<file path="src/rtl/mips_muldiv_unit.sv">
// Iterative MIPS multiply/divide unit with architectural HI/LO registers.
// MULT/MULTU use shift-add and DIV/DIVU use restoring division, one bit per
// cycle. Signed operations run on operand magnitudes and are sign-corrected
// in a final FIX cycle. MTHI/MTLO write HI or LO in a single cycle.
module mips_muldiv_unit #(
  parameter int DWIDTH = 32
) (
  input  logic              md_clk,
  input  logic              md_rst,
  input  logic              md_i_start,
  input  logic [2:0]        md_i_op,
  input  logic [DWIDTH-1:0] md_i_rs,
  input  logic [DWIDTH-1:0] md_i_rt,
  input  logic              md_i_flush,
  output logic              md_o_busy,
  output logic              md_o_done,
  output logic [DWIDTH-1:0] md_o_hi,
  output logic [DWIDTH-1:0] md_o_lo
);

  localparam int CNT_WIDTH = $clog2(DWIDTH) + 1;

  localparam logic [2:0] OP_MULT  = 3'b000;
  localparam logic [2:0] OP_MULTU = 3'b001;
  localparam logic [2:0] OP_DIV   = 3'b010;
  localparam logic [2:0] OP_DIVU  = 3'b011;
  localparam logic [2:0] OP_MTHI  = 3'b100;
  localparam logic [2:0] OP_MTLO  = 3'b101;

  localparam logic [DWIDTH-1:0]    C_ZERO     = {DWIDTH{1'b0}};
  localparam logic [DWIDTH-1:0]    C_ONE      = {{(DWIDTH-1){1'b0}}, 1'b1};
  localparam logic [DWIDTH-1:0]    C_ONES     = {DWIDTH{1'b1}};
  localparam logic [2*DWIDTH-1:0]  C_ONE_2W   = {{(2*DWIDTH-1){1'b0}}, 1'b1};
  localparam logic [CNT_WIDTH-1:0] C_CNT_ZERO = {CNT_WIDTH{1'b0}};
  localparam logic [CNT_WIDTH-1:0] C_CNT_ONE  = {{(CNT_WIDTH-1){1'b0}}, 1'b1};
  localparam logic [CNT_WIDTH-1:0] C_CNT_FULL = CNT_WIDTH'(DWIDTH);

  typedef enum logic [1:0] {
    ST_IDLE = 2'd0,
    ST_RUN  = 2'd1,
    ST_FIX  = 2'd2
  } state_t;

  // Architectural and control state
  state_t                r_state;
  logic [CNT_WIDTH-1:0]  r_cnt;
  logic                  r_busy;
  logic                  r_done;
  logic [DWIDTH-1:0]     r_hi;
  logic [DWIDTH-1:0]     r_lo;
  // Work registers: r_whi/r_wlo hold partial product or remainder/quotient
  logic [DWIDTH-1:0]     r_whi;
  logic [DWIDTH-1:0]     r_wlo;
  logic [DWIDTH-1:0]     r_opb;      // multiplicand or divisor magnitude
  logic [DWIDTH-1:0]     r_rs_raw;   // raw dividend, returned in HI on divide by zero
  logic                  r_is_div;
  logic                  r_neg_q;    // product/quotient must be negated
  logic                  r_neg_r;    // remainder must be negated (dividend sign)
  logic                  r_dz;       // divisor was zero

  // Next-state values
  state_t                w_state;
  logic [CNT_WIDTH-1:0]  w_cnt;
  logic                  w_busy;
  logic                  w_done;
  logic [DWIDTH-1:0]     w_hi;
  logic [DWIDTH-1:0]     w_lo;
  logic [DWIDTH-1:0]     w_whi;
  logic [DWIDTH-1:0]     w_wlo;
  logic [DWIDTH-1:0]     w_opb;
  logic [DWIDTH-1:0]     w_rs_raw;
  logic                  w_is_div;
  logic                  w_neg_q;
  logic                  w_neg_r;
  logic                  w_dz;

  // Datapath helpers
  logic                  w_signed_op;
  logic [DWIDTH-1:0]     w_rs_mag;
  logic [DWIDTH-1:0]     w_rt_mag;
  logic [DWIDTH:0]       w_add;
  logic [DWIDTH:0]       w_shift;
  logic [DWIDTH:0]       w_diff;
  logic [2*DWIDTH-1:0]   w_prod;
  logic [2*DWIDTH-1:0]   w_prod_neg;
  logic [DWIDTH-1:0]     w_q_neg;
  logic [DWIDTH-1:0]     w_r_neg;

  // Operand conditioning and per-iteration arithmetic
  always_comb begin
    w_signed_op = (md_i_op == OP_MULT) || (md_i_op == OP_DIV);
    w_rs_mag    = (w_signed_op && md_i_rs[DWIDTH-1]) ? (~md_i_rs + C_ONE) : md_i_rs;
    w_rt_mag    = (w_signed_op && md_i_rt[DWIDTH-1]) ? (~md_i_rt + C_ONE) : md_i_rt;
    // Shift-add step: add multiplicand when the current multiplier bit is set
    w_add       = {1'b0, r_whi} + (r_wlo[0] ? {1'b0, r_opb} : {(DWIDTH+1){1'b0}});
    // Restoring-division step: shift in next dividend bit and trial-subtract
    w_shift     = {r_whi, r_wlo[DWIDTH-1]};
    w_diff      = w_shift - {1'b0, r_opb};
    w_prod      = {r_whi, r_wlo};
    w_prod_neg  = ~w_prod + C_ONE_2W;
    w_q_neg     = ~r_wlo + C_ONE;
    w_r_neg     = ~r_whi + C_ONE;
  end

  // Next-state and output logic for the IDLE -> RUN -> FIX sequence
  always_comb begin
    w_state  = r_state;
    w_cnt    = r_cnt;
    w_busy   = r_busy;
    w_done   = 1'b0;
    w_hi     = r_hi;
    w_lo     = r_lo;
    w_whi    = r_whi;
    w_wlo    = r_wlo;
    w_opb    = r_opb;
    w_rs_raw = r_rs_raw;
    w_is_div = r_is_div;
    w_neg_q  = r_neg_q;
    w_neg_r  = r_neg_r;
    w_dz     = r_dz;
    case (r_state)
      ST_IDLE: begin
        if (md_i_start && !md_i_flush) begin
          case (md_i_op)
            OP_MULT, OP_MULTU, OP_DIV, OP_DIVU: begin
              w_state  = ST_RUN;
              w_cnt    = C_CNT_FULL;
              w_busy   = 1'b1;
              w_whi    = C_ZERO;
              w_wlo    = w_rs_mag;
              w_opb    = w_rt_mag;
              w_rs_raw = md_i_rs;
              w_is_div = md_i_op[1];
              w_neg_q  = w_signed_op && (md_i_rs[DWIDTH-1] ^ md_i_rt[DWIDTH-1]);
              w_neg_r  = w_signed_op && md_i_rs[DWIDTH-1];
              w_dz     = (md_i_rt == C_ZERO);
            end
            OP_MTHI: begin
              w_hi = md_i_rs;
            end
            OP_MTLO: begin
              w_lo = md_i_rs;
            end
            default: begin
              w_state = ST_IDLE;
            end
          endcase
        end else begin
          w_state = ST_IDLE;
        end
      end
      ST_RUN: begin
        if (md_i_flush) begin
          w_state = ST_IDLE;
          w_busy  = 1'b0;
          w_cnt   = C_CNT_ZERO;
        end else begin
          if (r_is_div) begin
            w_wlo = {r_wlo[DWIDTH-2:0], ~w_diff[DWIDTH]};
            w_whi = w_diff[DWIDTH] ? w_shift[DWIDTH-1:0] : w_diff[DWIDTH-1:0];
          end else begin
            w_whi = w_add[DWIDTH:1];
            w_wlo = {w_add[0], r_wlo[DWIDTH-1:1]};
          end
          w_cnt = r_cnt - C_CNT_ONE;
          if (r_cnt == C_CNT_ONE) begin
            w_state = ST_FIX;
          end else begin
            w_state = ST_RUN;
          end
        end
      end
      ST_FIX: begin
        w_state = ST_IDLE;
        w_busy  = 1'b0;
        if (md_i_flush) begin
          w_done = 1'b0;
        end else begin
          w_done = 1'b1;
          if (!r_is_div) begin
            {w_hi, w_lo} = r_neg_q ? w_prod_neg : w_prod;
          end else if (r_dz) begin
            w_lo = C_ONES;
            w_hi = r_rs_raw;
          end else begin
            w_lo = r_neg_q ? w_q_neg : r_wlo;
            w_hi = r_neg_r ? w_r_neg : r_whi;
          end
        end
      end
      default: begin
        w_state = ST_IDLE;
        w_busy  = 1'b0;
      end
    endcase
  end

  // State register with asynchronous reset abandoning any op in flight
  always_ff @(posedge md_clk or posedge md_rst) begin
    if (md_rst) begin
      r_state  <= ST_IDLE;
      r_cnt    <= C_CNT_ZERO;
      r_busy   <= 1'b0;
      r_done   <= 1'b0;
      r_hi     <= C_ZERO;
      r_lo     <= C_ZERO;
      r_whi    <= C_ZERO;
      r_wlo    <= C_ZERO;
      r_opb    <= C_ZERO;
      r_rs_raw <= C_ZERO;
      r_is_div <= 1'b0;
      r_neg_q  <= 1'b0;
      r_neg_r  <= 1'b0;
      r_dz     <= 1'b0;
    end else begin
      r_state  <= w_state;
      r_cnt    <= w_cnt;
      r_busy   <= w_busy;
      r_done   <= w_done;
      r_hi     <= w_hi;
      r_lo     <= w_lo;
      r_whi    <= w_whi;
      r_wlo    <= w_wlo;
      r_opb    <= w_opb;
      r_rs_raw <= w_rs_raw;
      r_is_div <= w_is_div;
      r_neg_q  <= w_neg_q;
      r_neg_r  <= w_neg_r;
      r_dz     <= w_dz;
    end
  end

  assign md_o_busy = r_busy;
  assign md_o_done = r_done;
  assign md_o_hi   = r_hi;
  assign md_o_lo   = r_lo;

endmodule

</file>
<file path="config.mk">
export PLATFORM = ihp-sg13g2
export DESIGN_NAME = mips_muldiv_unit
export DESIGN_NICKNAME = d
export VERILOG_FILES = /design/src/rtl/mips_muldiv_unit.sv
export SDC_FILE = /design/constraint.sdc
export NUM_CORES = 1
export LEC_CHECK = 0
export BUFFER_PORTS_ARGS = -buffer_cell sg13g2_buf_2
export CORE_UTILIZATION = 55
export CTS_BUF_LIST = sg13g2_buf_2 sg13g2_buf_4 sg13g2_buf_8
export DETAILED_ROUTE_END_ITERATION = 10
export GPL_TIMING_DRIVEN = 0
export HOLD_SLACK_MARGIN = 0.15
export PLACE_DENSITY = 0.72
export SYNTH_ARGS = -nofsm -noshare
export SYNTH_HDL_FRONTEND = slang
export SYNTH_SLANG_ARGS = --single-unit
</file>
<file path="constraint.sdc">
create_clock -name md_clk -period 10.25 [get_ports md_clk]
set_input_delay 2.05 -clock md_clk [delete_from_list [all_inputs] [get_ports md_clk]]
set_output_delay 2.05 -clock md_clk [all_outputs]
set_load 0.03 [all_outputs]
</file>
==> impl_results.md, run 1 <==
* Number of antenna-violating nets in the routed design at 0
* Diodes inserted at 0
* CP Capture Type: register
* # resized after CTS at 0
* Post-Place Cell Area at 35200 um2
* Data arrival at the endpoint of the critical path at 4.58 ns
* Number of max-fanout violations in the final report at 0
* Post-synthesis average cell area at 13.1 um2
* Cell leakage power at 1590 nW
* Number of well taps at 0
* Starting DRT DRC Count at 1871
* Data required time of the worst path at 10.41 ns
* WL/cell at 34.2 um
* Post-synth design cell area at 32700 um2
* # H-tree levels at 2
* DRC violation count after routing at 0
* Peak Freq at 226 MHz
* Highest fanout seen on the critical path at 5
* Number of vias after detailed routing at 19729
* Reported net switching power at 1.60 mW
* Starting Density at 55.5%
* Core Footprint at 58900 um2
* Number of global-route vias before repair at 18784
* RSZ-0062 raised after global routing: no
* Number of antenna violations at the first check in global routing at 0
* Hold buffer count at cts at 0
* Gr usage total at 16.1%
* Die ar. at 77700 um2
* Final setup TNS at 0 ns
* Synthesis Warnings at 1
* I/O Pins at 137
* Register share of total power at 36.3%
* Total Wirelength at 97.5 mm
* Worst slew slack as a fraction of its limit at 82.7%
* Post-layout net count at 2923
* Result of the run: finished, final reports clean
* Post-synthesis sequential area ratio at 30.9%
* P&R area growth vs syn at 10.2%
* Max Slew Vio Count at 0
* Kind of start point of the critical path: input port
* Total clock buffers created by CTS at 31
* Post-CTS setup-driven buffer insertion count at 0
* Half-perimeter wire length of the detailed placement result at 80.8 mm
* WS Path Type: input port to register
* Die Ht at 279 um
* CTS tree: built
* Initial DRT Pass Iterations at 5
* Slew @ Worst Pin at 0.434 ns
* Clock power share at 11.5%
* Synthesized netlist cell count at 2498
* Worst-case setup margin in the final layout at 5.82 ns
* Peak VDD IR at 0.00247 V
* Port-buffer cells at 111
* Buffer type at the clock tree root: sg13g2_buf_8
* Fraction of power spent switching nets at 39.5%
* Count of final setup violators at 0
* Max cap viols at 0
* Combinational power share at 52.3%
* Count of placed standard cells including taps at 2819
* Pin count of the biggest net entering global routing at 9
* Row count at 64
* Minimum clock period at 4.43 ns
* Clock-pin slew of the registers on the worst-case setup and hold paths at 0.03 ns
* Buffer levels on the longest clock path at 3
* Internal cell power at 2.46 mW
* Later-pin clock latency in the skew report at 0.29 ns
* Type of the tightest min-delay check: register to register
* TritonCTS sink count at 206
* Final Skew at 0.0200 ns
* Final standard cell count with taps included and fillers excluded at 2854
* Die width at 279 um
* First-pass GRT wire length at 142 mm
* Number of distinct library cells after synthesis at 36
* Total count of hold-check failures in the final report at 0
* Number of nets produced by synthesis at 2569
* Cell area after layout at 36000 um2
* Share of layout cells above drive strength 1 at 9.07%
* Via density per instance at 6.91
* Pwr Density at 113 nW/um2
* Crit share post-route at 43.2%
* Final weighted congestion in routability-driven placement at 0.537
* FF+latch count, synth at 206
* Place WS at 5.51 ns
* Aggregate global routing overflow at 0
-- layer usage --
metal   routed length (um)  vias up  GRT usage (%)
Metal1                   -     9296              -
Metal4                9590      107           1.77
Metal3               43900     1273           26.3
Metal2               42200     9053           36.5
Metal5                1810        -          0.635
-- power groups by stage --
stage | registers, mW | logic, mW | clock network (mW)
floorplan | 1.54 | 1.41 | 0
global placement | 1.50 | 1.91 | 0
detailed placement | 1.48 | 2.06 | 0
CTS | 1.47 | 2.07 | 0.458
global route | 1.48 | 2.29 | 0.488
finish | 1.47 | 2.12 | 0.466
-- flip-flops by register name, indices dropped and copies added (netlist names) --
name and flops:
md_o_hi 32, md_o_lo 32, r_opb 32, r_rs_raw 32, r_whi 32, r_wlo 32, r_cnt 6, r_state 2
md_o_busy 1, md_o_done 1, r_dz 1, r_is_div 1, r_neg_q 1, r_neg_r 1
-- through the flow --
stage | utilization (%) | hold slack [ns] | power, mW
floorplan | - | 0.260 | 2.96
global placement | 57.2 | 0.275 | 3.41
detailed placement | 59.8 | 0.276 | 3.54
CTS | 61.2 | 0.285 | 4.00
global route | 61.2 | 0.297 | 4.26
finish | 61.2 | 0.284 | 4.06
-- final cells by class --
type                    count  area [um2]
fillers                  3315       22900
clock inverters             2        10.9
inverters                  87         481
repair buffers            321        2530
multi-input cells        1871       19100
plain buffers             334        3040
clock buffers              33         778
flip-flops and latches    206       10100
-- kinds of logic (layout without fill, tap and decap cells) --
group                  count (synthesis)  count (layout)  share of synthesized area (%)
AND/OR/NAND/NOR                      888             888                           23.4
flip-flops                           206             206                           30.9
XOR/XNOR                             259             259                           11.5
AO/OA/AOI/OAI                        677             677                           20.8
multiplexers                          47              47                           2.61
buffers and inverters                421             777                           10.8
-- worst max-delay path: stages --
cell and delay, ns:
sg13g2_buf_2 0.09, sg13g2_or3_1 0.16, sg13g2_buf_4 0.09, sg13g2_nor4_2 0.16, sg13g2_nand2b_2 0.11, sg13g2_or4_1 0.17
sg13g2_buf_2 0.09, sg13g2_or4_1 0.16, sg13g2_buf_1 0.09, sg13g2_or4_1 0.16, sg13g2_buf_2 0.09, sg13g2_or4_1 0.16
sg13g2_buf_1 0.09, sg13g2_or3_1 0.13, sg13g2_buf_2 0.09, sg13g2_nor4_2 0.13, sg13g2_nand3_1 0.19, sg13g2_nor3_2 0.12
sg13g2_nand2b_1 0.15, sg13g2_o21ai_1 0.11
-- layout by cell type (no fill, tap or decap), types with 31 or more instances in the layout --
cell type | synthesis | routed
sg13g2_nand3_1 | 49 | 49
sg13g2_inv_1 | 83 | 85
sg13g2_nor2b_1 | 45 | 45
sg13g2_a22oi_1 | 73 | 73
sg13g2_nand2_1 | 285 | 285
sg13g2_buf_1 | 241 | 451
sg13g2_dfrbpq_1 | 206 | 206
sg13g2_buf_8 | 27 | 60
sg13g2_mux2_1 | 47 | 47
sg13g2_nand2b_1 | 94 | 94
sg13g2_a21oi_1 | 135 | 135
sg13g2_and2_1 | 31 | 31
sg13g2_xnor2_1 | 186 | 186
sg13g2_buf_2 | 55 | 166
sg13g2_a221oi_1 | 61 | 61
sg13g2_xor2_1 | 73 | 73
sg13g2_nor3_1 | 56 | 56
sg13g2_a21o_1 | 54 | 54
sg13g2_o21ai_1 | 353 | 353
sg13g2_nor2_1 | 189 | 189
-- synthesized netlist by cell type --
cell type / number / area, um2
sg13g2_buf_1: 241 / 1750
sg13g2_a22oi_1: 73 / 792
sg13g2_nand3b_1: 9 / 114
sg13g2_nand4_1: 29 / 316
sg13g2_and2_1: 31 / 281
sg13g2_and4_1: 8 / 116
sg13g2_nor2b_1: 45 / 408
sg13g2_buf_8: 27 / 637
sg13g2_nor3_1: 56 / 508
sg13g2_xor2_1: 73 / 1060
sg13g2_nand2_2: 1 / 10.9
sg13g2_inv_2: 4 / 29.0
sg13g2_or2_1: 24 / 218
sg13g2_or4_1: 10 / 145
sg13g2_o21ai_1: 353 / 3200
sg13g2_or2_2: 2 / 21.8
sg13g2_nand2b_2: 2 / 29.0
sg13g2_a221oi_1: 61 / 885
sg13g2_nor2_1: 189 / 1370
sg13g2_buf_2: 55 / 499
sg13g2_mux2_1: 47 / 853
sg13g2_inv_1: 83 / 452
sg13g2_xnor2_1: 186 / 2700
sg13g2_and3_1: 11 / 140
sg13g2_nor3_2: 2 / 32.7
sg13g2_or3_1: 13 / 165
sg13g2_a21o_1: 54 / 686
sg13g2_nand3_1: 49 / 445
sg13g2_a21oi_2: 1 / 14.5
sg13g2_nand2_1: 285 / 2070
sg13g2_a21oi_1: 135 / 1220
sg13g2_nor4_1: 18 / 196
sg13g2_dfrbpq_1: 206 / 10100
sg13g2_nand2b_1: 94 / 853
sg13g2_nor4_2: 10 / 218
sg13g2_buf_4: 11 / 160
-- worst paths after layout --
check                       startpoint            to  slack (ns)  cells past startpoint
setup / recovery            md_i_rt[0]          r_dz        5.82                     20
hold / removal             md_o_hi[11]   md_o_hi[11]        0.28                      2
setup reg to reg              r_wlo[0]      r_whi[2]        6.55                     19
hold reg to reg            md_o_hi[11]   md_o_hi[11]        0.28                      2
max in group asynchronous       md_rst  r_rs_raw[18]        7.03                      7
min in group asynchronous       md_rst      r_whi[3]        2.45                      4
(Power assumes the default switching activity.)
==> run 2: changes to the inputs <==
- clock period: 10.25 -> 4.1 ns (I/O delays scaled with it)
==> impl_results.md, run 2 (synthesis results as in run 1) <==
* Result of the run: finished, final reports clean
* CP cell instances: buf_8 > buf_4 > buf_1 > buf_4 > buf_1 > buf_2 > buf_1 > buf_1 > buf_1 > buf_1 > buf_1 > buf_1 > buf_1 > buf_1 > buf_1 > nand3b_1 > xnor2_1 > a22oi_1 > o21ai_1
* I/O Pins at 137 (unchanged)
* Maximum single-stage delay on the critical path at 0.31 ns (+0.12 ns)
* Peak VDD IR at 0.00658 V (+170%)
* Total count of hold-check failures in the final report at 0 (unchanged)
* Starting DRT DRC Count at 1925 (+2.9%)
* Total clock buffers created by CTS at 31 (unchanged)
* Pin count of the biggest net entering global routing at 9 (unchanged)
* Via density per instance at 7.02 (+1.5%)
* CP Capture Type: register
* Count of placed standard cells including taps at 2817 (-0.071%)
* Worst r2r path cells at 19 (unchanged)
* Count of final setup violators at 0 (unchanged)
* TritonCTS sink count at 206 (unchanged)
* Minimum clock period at 3.75 ns
* Buffer type at the clock tree root: sg13g2_buf_8
* Final weighted congestion in routability-driven placement at 0.548 (+2.2%)
* Core Footprint at 58900 um2 (unchanged)
* Initial DRT Pass Iterations at 5 (unchanged)
* Worst path top cell family by delay: buffers and inverters
* Total chip power at 10.2 mW (+150%)
* Number of global-route vias before repair at 18885 (+0.54%)
* Highest fanout seen on the critical path at 8 (+3)
* Max cap viols at 0 (unchanged)
* WS Path Type: register to register
* Die Ht at 279 um (unchanged)
* Final Skew at 0.0212 ns (+0.00117 ns)
* Crit share post-route at 91.3%
* Buffer levels on the longest clock path at 3 (unchanged)
* Number of antenna-violating nets in the routed design at 0 (unchanged)
* Row count at 64 (unchanged)
* Slowest stage cell on the critical path: sg13g2_buf_1
* Hold buffer count at cts at 0 (unchanged)
* P&R area growth vs syn at 10.1% (about the same)
* DRC violation count after routing at 0 (unchanged)
* Later-pin clock latency in the skew report at 0.29 ns (about the same)
* Cell leakage power at 1600 nW (+0.49%)
* Data required time of the worst path at 4.26 ns (-6.15 ns)
* Clock-pin slew of the registers on the worst-case setup and hold paths at 0.04 ns (about the same)
* Post-CTS setup-driven buffer insertion count at 0 (unchanged)
* Kind of start point of the critical path: register
* Diodes inserted at 0 (unchanged)
* Aggregate global routing overflow at 0 (unchanged)
* Post-layout net count at 2921 (-0.068%)
* CTS tree: built
* WL/cell at 34.4 um (+0.55%)
* Metal4 wirelength from detailed routing at 9.01 mm (-6.0%)
* Sequential cell area at 10100 um2 (unchanged)
* Post-Place Cell Area at 35200 um2 (about the same)
* Final setup TNS at 0 ns (unchanged)
* Number of vias after detailed routing at 20016 (+1.5%)
* Total Wirelength at 98.0 mm (+0.48%)
* First-pass GRT wire length at 143 mm (+0.94%)
* Fill count at 3287 (-0.84%)
* Share of layout cells above drive strength 1 at 9.12% (+0.041 points)
* Number of max-fanout violations in the final report at 0 (unchanged)
* Type of the tightest min-delay check: register to register
* Final standard cell count with taps included and fillers excluded at 2852 (-0.070%)
* Slew @ Worst Pin at 0.392 ns (-0.0419 ns)
* Peak Freq at 267 MHz
* Number of well taps at 0 (unchanged)
* Number of cells on the worst hold path at 2 (unchanged)
* Depth of the critical timing path with buffers and inverters included at 19 (-5.0%)
* Half-perimeter wire length of the detailed placement result at 80.5 mm (-0.40%)
* Buf/Inv on CP at 15 (+8)
* Data arrival at the endpoint of the critical path at 3.91 ns (-0.67 ns)
* Die width at 279 um (unchanged)
* Max Slew Vio Count at 0 (unchanged)
* Die ar. at 77700 um2 (unchanged)
* RSZ-0062 raised after global routing: no
* Top library cells by usage in the layout, fill and taps aside: sg13g2_buf_1 (449), sg13g2_o21ai_1 (353), sg13g2_nand2_1 (285), sg13g2_dfrbpq_1 (206), sg13g2_nor2_1 (189)
* Cell area after layout at 36000 um2 (about the same)
* Critical path's most frequent cell: sg13g2_buf_1
* Gr usage total at 16.2% (+0.11 points)
* Pwr Density at 282 nW/um2 (+150%)
* Leading cell type in the layout, fill and taps excluded: sg13g2_buf_1
* Number of antenna violations at the first check in global routing at 0 (unchanged)
* # H-tree levels at 2 (unchanged)
* Multi-input logic area at 19100 um2 (unchanged)
* Starting Density at 55.5% (unchanged)
* Metal2 wire length at 43.0 mm (+2.0%)
* # resized after CTS at 0 (unchanged)
* Metal3 layer wire length in the routed design at 43.7 mm (-0.45%)
* Port-buffer cells at 111 (unchanged)
* Worst slew slack as a fraction of its limit at 84.4% (+1.7 points)
[run 2: cell count changes in the layout (fill, tap and decap cells not counted)]
cell	previous run	this run
sg13g2_inv_2	4	5
sg13g2_buf_1	451	449
sg13g2_inv_1	85	84
[run 2: worst register-to-register path: cells and delay by family (launching register included)]
family | cells | stage delay, ns
buf+inv | 15 | 2.99
simple gates | 1 | 0.17
flops | 1 | 0.19
xor+xnor | 1 | 0.13
compound gates | 2 | 0.16
[run 2: path summary, 6_finish.rpt]
check	from	to	slack, ns
worst max register to register	r_wlo[0]	r_whi[2]	0.35
max in group asynchronous	md_rst	md_o_hi[31]	1.90
worst min register to register	md_o_hi[11]	md_o_hi[11]	0.29
min in group asynchronous	md_rst	r_rs_raw[28]	1.24
worst max-delay path	r_wlo[0]	r_whi[2]	0.35
worst min-delay path	md_o_hi[11]	md_o_hi[11]	0.29
[run 2: power breakdown]
part	internal, mW	switching [mW]	total (mW)
Clock	0.595	0.574	1.17
Sequential	3.51	0.167	3.68
Combinational	2.03	3.29	5.32
[run 2: metrics by stage]
step	utilization, %	setup WS, ns	hold WS, ns
finish	61.2	0.355	0.286
global route	61.2	0.160	0.300
CTS	61.2	0.442	0.288
detailed placement	59.8	0.462	0.278
global placement	57.2	0.346	0.275
floorplan	-	0.963	0.260
[run 2: area by class of cell]
class / instances / area share (%)
Multi-Input combinational cell: 1871 / 53.0
Clock inverter: 2 / 0.0302
Timing Repair Buffer: 319 / 6.99
Buffer: 334 / 8.46
Inverter: 87 / 1.34
Sequential cell: 206 / 28.0
Clock buffer: 33 / 2.16
[run 2: routing by layer]
layer   up-vias  share of wire [%]  GRT usage, %
Metal2     9293                 44          37.3
Metal5        -                2.3         0.944
Metal4      107                9.2          1.18
Metal3     1329                 45          26.3
Metal1     9287                  -             -
==> run 3: changes to the inputs <==
- CORE_MARGIN: unset -> 20
==> impl_results.md, run 3 (synthesis results as in run 1) <==
* Number of max-fanout violations in the final report at 0 (unchanged)
* Core Footprint at 58000 um2 (-1.6%)
* Type of the tightest min-delay check: register to register
* Data required time of the worst path at 4.27 ns (about the same)
* Final standard cell count with taps included and fillers excluded at 2854 (+0.070%)
* Kind of start point of the critical path: register
* Number of antenna violations at the first check in global routing at 0 (unchanged)
* Final Skew at 0.0165 ns (-0.00474 ns)
* Total Wirelength at 98.1 mm (+0.11%)
* Count of final setup violators at 0 (unchanged)
* Peak VDD IR at 0.00961 V (+46%)
* Via density per instance at 6.94 (-1.1%)
* Diodes inserted at 0 (unchanged)
* Die ar. at 80500 um2 (+3.6%)
* Row count at 63 (-1.6%)
* Reg-to-reg endpoint: r_whi[5]
* Start point of the worst min-delay path: md_o_hi[23]
* Aggregate global routing overflow at 0 (unchanged)
* TritonCTS sink count at 206 (unchanged)
* Buffer type at the clock tree root: sg13g2_buf_8
* Worst-case setup margin in the final layout at 0.407 ns (+0.0525 ns)
* Clock-pin slew of the registers on the worst-case setup and hold paths at 0.04 ns (about the same)
* Data arrival at the endpoint of the critical path at 3.86 ns (-0.05 ns)
* Minimum clock period at 3.69 ns (-0.0525 ns)
* Buffer levels on the longest clock path at 3 (unchanged)
* Max cap viols at 0 (unchanged)
* Number of global-route vias before repair at 19001 (+0.61%)
* Die Ht at 284 um (+1.8%)
* CTS tree: built
* Fill count at 3262 (-0.76%)
* Final setup TNS at 0 ns (unchanged)
* DRC violation count after routing at 0 (unchanged)
* Cell leakage power at 1530 nW (-4.6%)
* Leading cell type in the layout, fill and taps excluded: sg13g2_buf_1
* Crit share post-route at 90.1% (-1.3 points)
* Initial DRT Pass Iterations at 5 (unchanged)
* Number of vias after detailed routing at 19801 (-1.1%)
* Peak Freq at 271 MHz (+1.4%)
* Highest fanout seen on the critical path at 8 (unchanged)
* Top library cells by usage in the layout, fill and taps aside: sg13g2_buf_1 (451), sg13g2_o21ai_1 (353), sg13g2_nand2_1 (285), sg13g2_dfrbpq_1 (206), sg13g2_nor2_1 (189)
* Port-buffer cells at 111 (unchanged)
* # resized after CTS at 0 (unchanged)
* Gr usage total at 15.6% (-0.61 points)
* Starting Density at 56.4% (+0.88 points)
* Sequential cell area at 10100 um2 (unchanged)
* I/O Pins at 137 (unchanged)
* Total clock buffers created by CTS at 31 (unchanged)
* Die width at 284 um (+1.8%)
* Post-CTS setup-driven buffer insertion count at 0 (unchanged)
* Post-layout net count at 2923 (+0.068%)
* WL/cell at 34.4 um (about the same)
* Hold buffer count at cts at 0 (unchanged)
* Result of the run: finished, final reports clean
* # H-tree levels at 2 (unchanged)
* Multi-input logic area at 19100 um2 (unchanged)
* P&R area growth vs syn at 10.2% (about the same)
* Max Slew Vio Count at 0 (unchanged)
* Later-pin clock latency in the skew report at 0.29 ns (about the same)
* Final weighted congestion in routability-driven placement at 0.537 (-2.1%)
* WS Path Type: register to register
* Number of well taps at 0 (unchanged)
* Share of layout cells above drive strength 1 at 9.11% (about the same)
* RSZ-0062 raised after global routing: no
* Slew @ Worst Pin at 0.385 ns (-0.00689 ns)
* Worst slew slack as a fraction of its limit at 84.6% (+0.27 points)
* Total count of hold-check failures in the final report at 0 (unchanged)
* Half-perimeter wire length of the detailed placement result at 81.2 mm (+0.85%)
* First-pass GRT wire length at 143 mm (+0.23%)
* Beginning of the worst register-to-register path: r_wlo[0]
* Pwr Density at 282 nW/um2 (-0.23%)
* Worst r2r path cells at 19 (unchanged)
* Number of cells on the worst hold path at 2 (unchanged)
* CP Capture Type: register
* Pin count of the biggest net entering global routing at 9 (unchanged)
* Capture endpoint of the worst hold path: md_o_hi[23]
* Place WS at 0.441 ns (-0.0208 ns)
* Count of placed standard cells including taps at 2819 (+0.071%)
* Number of antenna-violating nets in the routed design at 0 (unchanged)
* Starting DRT DRC Count at 1794 (-6.8%)
* Worst-case register-to-register setup slack at 0.41 ns (+0.05 ns)
==> run 3: how the worst max path moves through the flow <==
stage,endpoint,slack (ns),startpoint,cells past startpoint
3_3_place_gp,r_opb[3],0.36,md_rst,2
6_report,r_whi[5],0.41,r_wlo[0],19
5_1_grt,r_whi[5],0.11,r_wlo[0],19
4_1_cts,r_whi[5],0.44,r_wlo[0],19
2_1_floorplan,r_opb[30],0.96,md_i_rt[0],20
3_5_place_dp,r_whi[5],0.44,r_wlo[0],19
==> run 3: worst max-delay path: stages (launching register included) <==
cell and delay [ns]:
sg13g2_dfrbpq_1 0.19, sg13g2_buf_8 0.09, sg13g2_buf_4 0.10, sg13g2_buf_1 0.18, sg13g2_buf_4 0.16, sg13g2_buf_1 0.23, sg13g2_buf_2 0.18, sg13g2_buf_1 0.22
sg13g2_buf_1 0.17, sg13g2_buf_1 0.21, sg13g2_buf_1 0.15, sg13g2_buf_1 0.20, sg13g2_buf_1 0.23, sg13g2_buf_1 0.29, sg13g2_buf_1 0.22, sg13g2_buf_1 0.31
sg13g2_nand2_1 0.15, sg13g2_xnor2_1 0.12, sg13g2_a22oi_1 0.09, sg13g2_o21ai_1 0.08
==> run 3: routing by layer <==
metal,GRT usage (%),routed length (um)
Metal5,1.00,2370
Metal4,1.04,9160
Metal3,25.1,43800
Metal2,36.2,42700
==> run 3: cell type report <==
class                   count  area share [%]
plain buffers             334            8.45
clock buffers              33            2.16
clock inverters             2          0.0302
inverters                  87            1.34
multi-input cells        1871            53.0
flip-flops and latches    206            28.0
repair buffers            321            7.03
==> run 3: report_power, final <==
group | switching, mW | internal [mW] | total (mW)
registers | 0.165 | 3.51 | 3.68
clock network | 0.568 | 0.595 | 1.16
logic | 3.28 | 2.03 | 5.31
==> run 3: through the flow <==
stage	power [mW]	hold slack [ns]	utilization (%)	area, um2
finish	10.1	0.287	62.1	36000
global placement	8.50	0.275	58.2	33700
floorplan	7.37	0.260	-	32700
CTS	10.0	0.287	62.1	36000
global route	10.7	0.299	62.1	36000
detailed placement	8.88	0.277	60.8	35200
